==> config.mk <==
export PLATFORM = ihp-sg13g2
export DESIGN_NAME = joypad_port
export DESIGN_NICKNAME = d
export VERILOG_FILES = /design/src/rtl/joypad_port.sv
export SDC_FILE = /design/constraint.sdc
export NUM_CORES = 1
export LEC_CHECK = 0
export ABC_AREA = 0
export BUFFER_PORTS_ARGS = -buffer_cell sg13g2_buf_2
export CAP_MARGIN = 20
export CORE_MARGIN = 30
export CORE_UTILIZATION = 40
export DETAILED_ROUTE_END_ITERATION = 16
export PLACE_DENSITY_LB_ADDON = 0.12
export SYNTH_ARGS = -nofsm -noshare
export SYNTH_HDL_FRONTEND = slang
export SYNTH_SLANG_ARGS = --single-unit
==> constraint.sdc <==
create_clock -name clock -period 1 [get_ports clock]
set_clock_uncertainty 0.15 [all_clocks]
set_input_delay 0.05 -clock clock [delete_from_list [all_inputs] [get_ports clock]]
set_output_delay 0.05 -clock clock [all_outputs]
set_load 0.05 [all_outputs]
==> src/rtl/joypad_port.sv <==
// joypad_port: NES controller port on the cpu_2a03 bus ($4016 / $4017).
// Holds the controller latch bit, snapshots the pads into shift registers and
// returns one button bit per completed read, with an open-bus upper byte of 8'h40.
// Optional feature macro: JOYPAD_PORT2_EN builds the pad 2 path; when it is
// undefined, $4017 reads return 8'h40 with data_oe still asserted.
module joypad_port #(
  parameter int unsigned SYNC_STAGES = 2  // 2 or 3
) (
  input  logic       clock,
  input  logic       nreset,
  input  logic       addr4016w,
  input  logic       naddr4016r,
  input  logic       naddr4017r,
  input  logic [7:0] data_in,
  input  logic [7:0] pad1_buttons,
  input  logic [7:0] pad2_buttons,
  output logic [7:0] data_out,
  output logic       data_oe
);

  logic [SYNC_STAGES-1:0][7:0] r_sync1;
  logic [7:0]                  w_sync1;
  logic                        r_latch;
  logic [7:0]                  r_sr1;
  logic                        r_r1;
  logic                        w_rd1_done;
  logic                        w_bit1;
  logic                        w_bit2;
  logic                        w_unused;

  assign w_sync1    = r_sync1[SYNC_STAGES-1];
  assign w_rd1_done = ~r_r1 & naddr4016r;
  // While latched, reads see the live synchronized A button.
  assign w_bit1     = r_latch ? w_sync1[0] : r_sr1[0];

  // Pad 1 button synchronizer chain
  always_ff @(posedge clock or negedge nreset) begin
    if (!nreset) begin
      r_sync1 <= '0;
    end else begin
      r_sync1 <= {r_sync1[SYNC_STAGES-2:0], pad1_buttons};
    end
  end

  // Controller latch bit written through $4016
  always_ff @(posedge clock or negedge nreset) begin
    if (!nreset) begin
      r_latch <= 1'b0;
    end else if (addr4016w) begin
      r_latch <= data_in[0];
    end
  end

  // Registered $4016 strobe for read-completion (rising) edge detection
  always_ff @(posedge clock or negedge nreset) begin
    if (!nreset) begin
      r_r1 <= 1'b1;
    end else begin
      r_r1 <= naddr4016r;
    end
  end

  // Pad 1 shift register: reload while latched, else shift one per completed read
  always_ff @(posedge clock or negedge nreset) begin
    if (!nreset) begin
      r_sr1 <= 8'hFF;
    end else if (r_latch) begin
      r_sr1 <= w_sync1;
    end else if (w_rd1_done) begin
      r_sr1 <= {1'b1, r_sr1[7:1]};
    end
  end

`ifdef JOYPAD_PORT2_EN
  logic [SYNC_STAGES-1:0][7:0] r_sync2;
  logic [7:0]                  w_sync2;
  logic [7:0]                  r_sr2;
  logic                        r_r2;
  logic                        w_rd2_done;

  assign w_sync2    = r_sync2[SYNC_STAGES-1];
  assign w_rd2_done = ~r_r2 & naddr4017r;
  assign w_bit2     = r_latch ? w_sync2[0] : r_sr2[0];
  assign w_unused   = ^data_in[7:1];

  // Pad 2 button synchronizer chain
  always_ff @(posedge clock or negedge nreset) begin
    if (!nreset) begin
      r_sync2 <= '0;
    end else begin
      r_sync2 <= {r_sync2[SYNC_STAGES-2:0], pad2_buttons};
    end
  end

  // Registered $4017 strobe for read-completion edge detection
  always_ff @(posedge clock or negedge nreset) begin
    if (!nreset) begin
      r_r2 <= 1'b1;
    end else begin
      r_r2 <= naddr4017r;
    end
  end

  // Pad 2 shift register, same reload/shift rules as pad 1
  always_ff @(posedge clock or negedge nreset) begin
    if (!nreset) begin
      r_sr2 <= 8'hFF;
    end else if (r_latch) begin
      r_sr2 <= w_sync2;
    end else if (w_rd2_done) begin
      r_sr2 <= {1'b1, r_sr2[7:1]};
    end
  end
`else
  assign w_bit2   = 1'b0;
  assign w_unused = ^{data_in[7:1], pad2_buttons, naddr4017r & 1'b0};
`endif

  // Read data mux; pad 1 wins when both strobes are low
  always_comb begin
    data_out = 8'h40;
    if (!naddr4016r) begin
      data_out[0] = w_bit1;
    end else if (!naddr4017r) begin
      data_out[0] = w_bit2;
    end
  end

  assign data_oe = ~naddr4016r | ~naddr4017r;

endmodule

* Word-level counts from Yosys, hierarchy flattened
Index checks and enable logic that the tools add are counted.
** Word-level totals
- Output and inout bits :: 9
- Input port bits :: 29
- Register bits after elaboration :: 26
** Operators by class
- Reductions and logical operators :: 1
- Muxes and demuxes :: 4
- Bitwise logic cells :: 5
** Operator list (count)
- $mux 8 :: 2
- $not 1->1 :: 3
- $mux 1 :: 2
- $reduce_bool 2->1 :: 1
- $and 1x1->1 :: 1
- $or 1x1->1 :: 1

* Logic depth before layout (Yosys ltp)
Gate-level depths: netlist (run 1).
- Depth after elaboration :: 4
- Mapped depth :: 4

* Least setup slack after synthesis (run 1)
Ideal clock, no wire load.
- Path kind :: register to output
- From :: reg r_latch
- To :: out data_out[0]
- Arrival :: 0.685 ns
- Path slack :: 0.115 ns
- Cell stages (with the launch flop) :: 5
- Data required time :: 0.800 ns
- Cell sequence :: dfrbpq_1 buf_4 nor2_1 a21oi_1 nor2_1
** Between the ends
- Longest elaborated chain between the ends :: 2
** RTL lines
- start, declared :: line 23 : logic r_latch;
- start signal, assigned :: line 50 : r_latch <= data_in[0];
- $mux 1 :: line 34 : assign w_bit1 = r_latch ? w_sync1[0] : r_sr1[0];
- $mux 1 :: line 122 : if (!naddr4016r) begin
- end, declared :: line 17 : output logic [7:0] data_out,
Every way passes these cells.

* Worst setup path after layout (run 1)
Ends and elaborated chain as after synthesis.

==> impl_metrics.py, run 1 <==
metrics = {
    "run_status": {
        "status": "completed",
    },
    "routing": {
        "metal3WireLength_mm": 1.15,
        "via_count": 548,
        "wirelength_mm": 2.54,
        "drtIter0Drc": 27,
        "post_drt_wl_per_cell_um": 22.1,
        "wirelength_metal2_mm": 1.39,
        "drc": 0,
        "dr.pass1.iters": 2,
        "wl_metal4_um": 0,
        "via_per_inst": 4.77,
        "ant_nets": 0,
    },
    "cells_and_area": {
        "num-fill-cells": 231,
        "fin_util": 0.517,
        "n_antenna_cell": 0,
        "area_delta_synth_final_pct": 24.5,
        "nets": 144,
        "drive_gt1_frac": 0.209,
    },
    "floorplanning": {
        "coreArea_um2": 4230,
        "dieArea_um2": 15900,
        "io-pin-count": 38,
        "tap_cells": 0,
        "rows": 17,
        "start_util": 0.415,
        "die_w_um": 126,
        "die_height_um": 126,
    },
    "power_and_ir_drop": {
        "p_per_area_nw_per_um2": 901,
        "p_leak_nw": 143,
        "vdd_drop_max_uv": 7120,
    },
    "timing": {
        "maxSlewViolCount": 0,
        "drv_fanout": 0,
        "hold_viol_final": 0,
        "rsz0062_at_grt": "no",
        "tightest_slew_ns": 0.223,
        "period_minus_slack_ns": 0.912,
        "timing.final.crit_share": 0.912,
        "setup_tns_ns": 0,
        "hold_slack_ns": 0.0489,
        "clock.fmax_mhz": 1100,
        "setup_viol": 0,
        "slew_headroom": 0.911,
    },
    "global_route": {
        "grt_pass1_vias": 559,
        "grt_max_degree": 9,
        "grt_use_total": 0.0240,
        "overflow": 0,
        "grt_first_pass_wirelength_mm": 3.84,
        "antenna_found_initial": 0,
    },
    "clock_network": {
        "cts_sinks": 26,
        "cts_tree": "built",
        "cts_root_buf": "buf_2",
        "cts_made_buffers": 5,
        "clockBufferDepth": 2,
        "htreeDepth": 2,
        "clk_pin_slew_ns": 0.07,
        "insertion_delay_ns": 0.20,
    },
    "placed_design": {
        "port_buffers": 15,
        "dp_hpwl_mm": 1.81,
        "gp_congestion": 0.532,
    },
    "synthesis": {
        "synthMostInstantiatedCell": "dfrbpq_1",
        "syn_inst": 74,
        "ys.warnings.count": 1,
        "synth_area_leaders": "dfrbpq_1 (73%), and3_1 (4.3%), a21oi_1 (3.6%)",
        "yosysTopAreaCell": "dfrbpq_1",
        "ys_seq_elements": 26,
        "syn_area_um2": 1750,
        "synth_cell_type_count": 17,
        "netlist.area_leader.share": 0.726,
        "synthFlopType": "dfrbpq_1",
        "yosys-top-cells-count": "dfrbpq_1 (26), a21oi_1 (7), buf_1 (7), nand2b_1 (7), o21ai_1 (7)",
        "synth.yosys.seq_area_share": 0.726,
        "syn_avg_cell_area_um2": 23.7,
    },
    "setup_path": {
        "cp-end-kind": "primary output",
        "cp-start-kind": "flip-flop",
        "ff2ff_path_depth": 4,
        "crit_type": "flip-flop to primary output",
        "cp_max_fo": 3,
        "arrival_ns": 0.71,
        "cp.required_ns": 0.80,
    },
    "job": {
        "max-cap-violations": 0,
    },
    "worst_hold_path": {
        "hold_path_depth": 0,
        "min_path_type": "flip-flop to flip-flop",
    },
}
## sequential cells by signal, summed over array words and instances (netlist names)
signal   cells
w_sync1      8
r_sync1      8
r_r1         1
r_sr1        8
r_latch      1
## critical path, cell delays in order (launching register included)
cell	delay [ns]
dfrbpq_2	0.21
nor2_1	0.08
a21oi_1	0.06
nor2_2	0.07
buf_8	0.10
## timing repair
action,4_1_cts,5_1_grt
hold endpoints to repair,12,0
setup buffers,1,0
hold buffers,13,0
endpoints found under the setup margin,1,3
gates resized for setup,2,3
## cells in the final DEF, fill, tap and decap left out, drive strengths merged, types with 2 or more instances in the layout
master	instances
buf	31
dfrbpq	26
dlygate4sd3	13
a21oi	7
nand2b	7
o21ai	7
and3	6
tielo	6
inv	3
nand2	3
nor2	2
## metal layers
layer | up-vias | part of all wire | track usage
Metal3 | 0 | 0.45 | 0.0397
Metal2 | 214 | 0.55 | 0.0581
Metal1 | 334 | - | -
Metal5 | - | 0 | 0
Metal4 | 0 | 0 | 0
## path summary, 6_finish.rpt
check                                start          end  slack (ns)
worst max register to register     r_latch     r_sr1[6]        0.11
worst min register to register  r_sync1[3]   w_sync1[3]        0.05
min in group asynchronous           nreset   r_sync1[1]        0.24
worst max-delay path               r_latch  data_out[0]        0.09
max in group asynchronous           nreset   r_sync1[3]        0.17
worst min-delay path            r_sync1[3]   w_sync1[3]        0.05
## through the flow
step | power (mW) | area [µm²] | setup WS [ns] | instances
2_1_floorplan | 1.61 | 1790 | 0.115 | 79
3_3_place_gp | 1.64 | 1890 | 0.164 | 94
3_5_place_dp | 1.65 | 1890 | 0.150 | 94
4_1_cts | 1.97 | 2170 | 0.0412 | 115
5_1_grt | 2.03 | 2180 | 0.0343 | 115
6_report | 1.97 | 2180 | 0.0878 | 115
## cell type report
cell class                      count  area [µm²]  area share
Inverter                            1        5.44     0.00249
Timing Repair Buffer               39         445       0.203
Clock inverter                      2        10.9     0.00498
Multi-Input combinational cell     35         352       0.161
Tie cell                            7        50.8      0.0233
Sequential cell                    26        1280       0.584
Clock buffer                        5        45.4      0.0208
## where the power goes
part / switching [mW] / internal (mW) / total (mW)
Sequential: 0.0167 / 1.46 / 1.48
Clock: 0.197 / 0.106 / 0.304
Combinational: 0.0987 / 0.0870 / 0.186
Total: 0.313 / 1.66 / 1.97
## logic make-up after synthesis
logic type | synth area share
and+or+nand+nor | 0.108
buffers and inverters | 0.0672
other | 0.00827
muxes | 0.0103
DFF | 0.726
AOI/OAI and AO/OA | 0.0807
(Power assumes the default switching activity.)
==> inputs of run 2 (changes only) <==
--- a/config.mk
+++ b/config.mk
@@ -5,10 +5,9 @@
 export SDC_FILE = /design/constraint.sdc
 export NUM_CORES = 1
 export LEC_CHECK = 0
-export ABC_AREA = 0
+export ABC_AREA = 1
 export BUFFER_PORTS_ARGS = -buffer_cell sg13g2_buf_2
 export CAP_MARGIN = 20
-export CORE_MARGIN = 30
 export CORE_UTILIZATION = 40
 export DETAILED_ROUTE_END_ITERATION = 16
 export PLACE_DENSITY_LB_ADDON = 0.12
==> run 2 against run 1 <==
Register-to-register slack lost 0.09 ns. Setup slack lost 0.072 ns. Routed wire length shrank 3.1%. Synthesized cell count grew 27%. Critical path depth grew 1. Die area shrank 33%. Clock-buffer cell count is the same. Combinational power grew 33%. Sequential power is essentially flat. Global-route usage grew 1.2 points. Critical endpoint unchanged. Largest power group unchanged.
==> impl_metrics.py, run 2 <==
metrics = {
    "timing": {
        "hold_viol_final": 0,
        "tightest_slew_ns": 0.135,
        "period_minus_slack_ns": 0.984,
        "maxSlewViolCount": 0,
        "setup_viol": 0,
        "clock.fmax_mhz": 1020,
        "timing.final.crit_share": 0.984,
        "rsz0062_at_grt": "yes",
        "slew_headroom": 0.946,
        "drv_fanout": 0,
        "hold_slack_ns": 0.0531,
    },
    "routing": {
        "drtIter0Drc": 21,
        "dr.pass1.iters": 4,
        "wirelength_mm": 2.46,
        "wirelength_metal2_mm": 1.36,
        "via_count": 653,
        "ant_nets": 0,
        "wl_metal4_um": 21,
        "metal3WireLength_mm": 1.08,
        "via_per_inst": 4.77,
        "post_drt_wl_per_cell_um": 17.9,
        "drc": 0,
    },
    "clock_network": {
        "clockBufferDepth": 2,
        "insertion_delay_ns": 0.20,
        "htreeDepth": 2,
        "cts_tree": "built",
        "cts_root_buf": "buf_2",
        "cts_made_buffers": 5,
        "clk_pin_slew_ns": 0.07,
        "cts_sinks": 26,
    },
    "global_route": {
        "grt_max_degree": 9,
        "grt_pass1_vias": 693,
        "overflow": 0,
        "grt_first_pass_wirelength_mm": 4.06,
        "antenna_found_initial": 0,
        "grt_use_total": 0.0358,
    },
    "cells_and_area": {
        "multi_input_area_um2": 415,
        "mostFrequentLayoutCells": "buf_2 (25), dfrbpq_1 (25), nand2_1 (19), nor2_1 (15), dlygate4sd3_1 (12)",
        "nets": 166,
        "n_antenna_cell": 0,
        "regArea_um2": 1280,
        "finalNonFillerCells": 137,
        "drive_gt1_frac": 0.270,
        "num-fill-cells": 251,
        "area_delta_synth_final_pct": 27.8,
    },
    "synthesis": {
        "syn_avg_cell_area_um2": 19.7,
        "syn_area_um2": 1850,
        "syn_inst": 94,
        "ys_seq_elements": 26,
        "netlist.area_leader.share": 0.688,
        "synth_cell_type_count": 15,
        "yosysTopAreaCell": "dfrbpq_1",
        "synth.yosys.seq_area_share": 0.688,
        "synthFlopType": "dfrbpq_1",
        "yosys-top-cells-count": "dfrbpq_1 (26), nand2_1 (20), nor2_1 (16)",
        "synthMostInstantiatedCell": "dfrbpq_1",
        "synth_area_leaders": "dfrbpq_1 (69%), nand2_1 (7.8%), nor2_1 (6.3%)",
        "ys.warnings.count": 1,
    },
    "power_and_ir_drop": {
        "vdd_drop_max_uv": 7040,
        "p_leak_nw": 138,
        "p_per_area_nw_per_um2": 867,
    },
    "floorplanning": {
        "io-pin-count": 38,
        "tap_cells": 0,
        "die_height_um": 103,
        "rows": 17,
        "die_w_um": 103,
        "start_util": 0.426,
        "dieArea_um2": 10600,
        "coreArea_um2": 4350,
    },
    "placed_design": {
        "dp.cells": 111,
        "gp_congestion": 0.473,
        "dp_hpwl_mm": 1.65,
        "port_buffers": 15,
    },
    "worst_hold_path": {
        "worstHoldStart": "r_sync1[3]",
        "hold_path_depth": 0,
        "min_to": "w_sync1[3]",
        "min_path_type": "flip-flop to flip-flop",
    },
    "setup_path": {
        "cp-startpoint": "r_latch",
        "cp_max_fo": 3,
        "cp.required_ns": 0.80,
        "arrival_ns": 0.78,
        "r2r-start": "r_latch",
        "r2r-end": "r_sr1[1]",
        "rrSetupSlack_ns": 0.02,
        "cp-start-kind": "flip-flop",
        "ff2ff_path_depth": 8,
        "cp-end-kind": "primary output",
        "crit_type": "flip-flop to primary output",
    },
    "run_status": {
        "status": "completed",
    },
    "job": {
        "max-cap-violations": 0,
    },
}
-- run 2: cell types whose count changed in the layout (fill, tap and decap cells not counted), sizes merged, moves of 6 or more --
cell    delta
a21oi      -6
and3       -6
nand2     +18
nand2b     -6
nand3      +8
nor2      +16
-- run 2: per-layer routing --
layer,GRT usage,part of all wire
Metal5,0,0
Metal4,0,0.0085
Metal3,0.0574,0.44
Metal2,0.0900,0.55
-- run 2: worst max-delay path by stage --
stage,end,slack [ns],cells after the start
3_5_place_dp,r_sr1[1],0.08,6
6_report,data_out[0],0.02,5
4_1_cts,data_out[0],0.001,4
3_3_place_gp,data_out[0],0.08,5
2_1_floorplan,data_out[0],0.06,4
5_1_grt,data_out[0],-0.07,5
-- run 2: what timing repair did --
action,in CTS,in global routing
endpoints found under the setup margin,1,1
pin swaps,1,1
endpoints found under the hold margin,15,0
setup buffers,2,5
gates resized for setup,6,9
hold buffers,12,0
-- run 2: cell families after synthesis --
| family | share of synthesized area |
|---|---|
| buf+inv | 0.0872 |
| flops | 0.688 |
| compound gates | 0.0147 |
| simple gates | 0.203 |
| other cells | 0.00784 |
-- run 2: layout make-up --
cell class	instances	share of cell area
Clock buffer	5	0.0192
Clock inverter	2	0.00460
Inverter	5	0.0169
Timing Repair Buffer	41	0.224
Multi-Input combinational cell	51	0.175
Tie cell	7	0.0215
Sequential cell	26	0.539
-- run 2: through the flow --
step / area, µm² / power (mW) / setup WS (ns) / utilization / setup TNS [ns]
after floorplan: 1890 / 1.65 / 0.0599 / - / 0
after global placement: 1960 / 1.69 / 0.0756 / 0.451 / 0
after detailed placement: 1960 / 1.70 / 0.0811 / 0.451 / 0
after CTS: 2270 / 2.03 / 0.00113 / 0.521 / 0
after global routing: 2370 / 2.13 / -0.0654 / 0.544 / -0.108
final: 2370 / 2.05 / 0.0163 / 0.544 / 0
-- run 2: critical path: stages, from the launching register on --
cell	delay, ns
dfrbpq_2	0.24
inv_8	0.03
buf_16	0.06
nand2b_1	0.06
a21oi_2	0.08
buf_8	0.10
-- run 2: power breakdown --
| group | switching [mW] | total (mW) | internal (mW) |
|---|---|---|---|
| clock | 0.200 | 0.306 | 0.106 |
| sequential | 0.0248 | 1.50 | 1.48 |
| combinational | 0.122 | 0.247 | 0.124 |
| total | 0.347 | 2.05 | 1.71 |
==> inputs of run 3 (changes only) <==
--- a/config.mk
+++ b/config.mk
@@ -6,9 +6,9 @@
 export NUM_CORES = 1
 export LEC_CHECK = 0
 export ABC_AREA = 1
-export BUFFER_PORTS_ARGS = -buffer_cell sg13g2_buf_2
+export BUFFER_PORTS_ARGS = -buffer_cell sg13g2_buf_4
 export CAP_MARGIN = 20
-export CORE_UTILIZATION = 40
+export CORE_UTILIZATION = 41
 export DETAILED_ROUTE_END_ITERATION = 16
 export PLACE_DENSITY_LB_ADDON = 0.12
 export SYNTH_ARGS = -nofsm -noshare
==> run 3 against run 2 <==
Clock power about the same. Power down 0.16%. Global-route usage up 0.19 points. Critical endpoint unchanged. Critical path depth unchanged. Highest routed layer unchanged. Sequential power about the same. Final area up 0.84%. Combinational power down 2%. First-iteration DRC count up 24%. Hold slack worse by 0.0030 ns.
==> impl_metrics.py, run 3 (same netlist as run 2, synthesis figures left out) <==
metrics = {
    "run_status": {
        "status": "completed",
    },
    "floorplanning": {
        "start_util": 0.432,
        "dieArea_um2": 10400,
        "coreArea_um2": 4290,
        "die_w_um": 102,
        "io-pin-count": 38,
        "rows": 17,
        "die_height_um": 102,
        "tap_cells": 0,
    },
    "clock_network": {
        "clockBufferDepth": 2,
        "clk_pin_slew_ns": 0.07,
        "insertion_delay_ns": 0.20,
        "cts_made_buffers": 5,
        "cts_root_buf": "buf_2",
        "cts_sinks": 26,
        "htreeDepth": 2,
        "cts_tree": "built",
    },
    "cells_and_area": {
        "fin_util": 0.557,
        "n_antenna_cell": 0,
        "drive_gt1_frac": 0.246,
        "multi_input_area_um2": 408,
        "num-fill-cells": 234,
        "final_common_cell": "dfrbpq_1",
        "area_delta_synth_final_pct": 28.9,
        "mostFrequentLayoutCells": "dfrbpq_1 (25), nand2_1 (20), nor2_1 (16), buf_4 (15), dlygate4sd3_1 (12)",
        "regArea_um2": 1280,
        "nets": 163,
    },
    "power_and_ir_drop": {
        "p_leak_nw": 135,
        "p_per_area_nw_per_um2": 859,
        "vdd_drop_max_uv": 8190,
        "finalPower_mw": 2.05,
    },
    "timing": {
        "period_minus_slack_ns": 0.975,
        "rsz0062_at_grt": "yes",
        "setup_tns_ns": 0,
        "maxSlewViolCount": 0,
        "drv_fanout": 0,
        "timing.final.crit_share": 0.975,
        "setup_viol": 0,
        "tightest_slew_ns": 0.124,
        "slew_headroom": 0.951,
        "hold_viol_final": 0,
        "clock.fmax_mhz": 1030,
    },
    "placed_design": {
        "gp_congestion": 0.490,
        "port_buffers": 15,
        "dp_hpwl_mm": 1.67,
    },
    "routing": {
        "wirelength_mm": 2.44,
        "drc": 0,
        "via_per_inst": 4.72,
        "via_count": 632,
        "dr.pass1.iters": 3,
        "ant_nets": 0,
        "drtIter0Drc": 26,
        "post_drt_wl_per_cell_um": 18.2,
    },
    "setup_path": {
        "critPathSlowestCell": "dfrbpq_2",
        "cp_max_fo": 4,
        "path_cells": "inv_8 -> buf_16 -> nand2b_1 -> a21oi_2 -> buf_8",
        "arrival_ns": 0.77,
        "cp.required_ns": 0.80,
        "cp-end-kind": "primary output",
        "crit_type": "flip-flop to primary output",
        "cp-start-kind": "flip-flop",
        "crit_path_max_incr_delay_ns": 0.24,
    },
    "global_route": {
        "grt_first_pass_wirelength_mm": 4.21,
        "grt_max_degree": 9,
        "grt_use_total": 0.0377,
        "antenna_found_initial": 0,
        "grt_pass1_vias": 728,
        "overflow": 0,
    },
    "job": {
        "max-cap-violations": 0,
    },
    "worst_hold_path": {
        "min_path_type": "flip-flop to flip-flop",
    },
}
run 3: worst max-delay path, delay by kind of cell, from the launching register on:
family,cells,cell delay [ns]
compound gates,1,0.08
simple gates,1,0.06
flops,1,0.24
buf+inv,3,0.20
run 3: power by group:
group	switching [mW]	internal, mW	total (mW)
Combinational	0.118	0.123	0.241
Sequential	0.0244	1.48	1.50
Clock	0.202	0.106	0.309
run 3: final cells by class:
type / instances / share of cell area
clock buffer: 5 / 0.0190
clock inverter: 2 / 0.00456
inverter: 5 / 0.0167
multi-input combinational: 51 / 0.171
sequential: 26 / 0.534
tie: 7 / 0.0213
timing repair buffer: 38 / 0.233
run 3: worst paths after layout:
path | from | cells past startpoint | endpoint | slack (ns)
worst max-delay path | r_latch | 5 | data_out[0] | 0.03
worst min-delay path | r_sync1[2] | 0 | w_sync1[2] | 0.05
worst max register to register | r_latch | 7 | r_sr1[6] | 0.06
worst min register to register | r_sync1[2] | 0 | w_sync1[2] | 0.05
max in group asynchronous | nreset | 3 | r_sync1[6] | 0.26
min in group asynchronous | nreset | 2 | r_sync1[2] | 0.25
run 3: timing repair:
item,CTS,global route
resized for setup,4,1
setup endpoints to repair,1,5
setup buffers,4,0
hold buffers,12,0
endpoints found under the hold margin,12,0
pin swaps,1,1
run 3: per-layer routing:
metal   GRT usage  part of all wire  up-vias  wire length (µm)
Metal1          -                 -      374                 -
Metal2     0.0970              0.56      254              1370
Metal3     0.0589              0.43        4              1060
Metal4          0            0.0045        0                11
Metal5          0                 0        -                 0
run 3: stage by stage:
stage	hold WS [ns]	setup slack, ns	area (µm²)	std cells
global placement	-0.00838	0.110	2060	111
detailed placement	-0.00818	0.0897	2060	111
global route	0.0605	-0.0620	2390	134
finish	0.0501	0.0254	2390	134
CTS	0.0544	0.000119	2380	134
floorplan	-0.0678	0.0599	1890	99
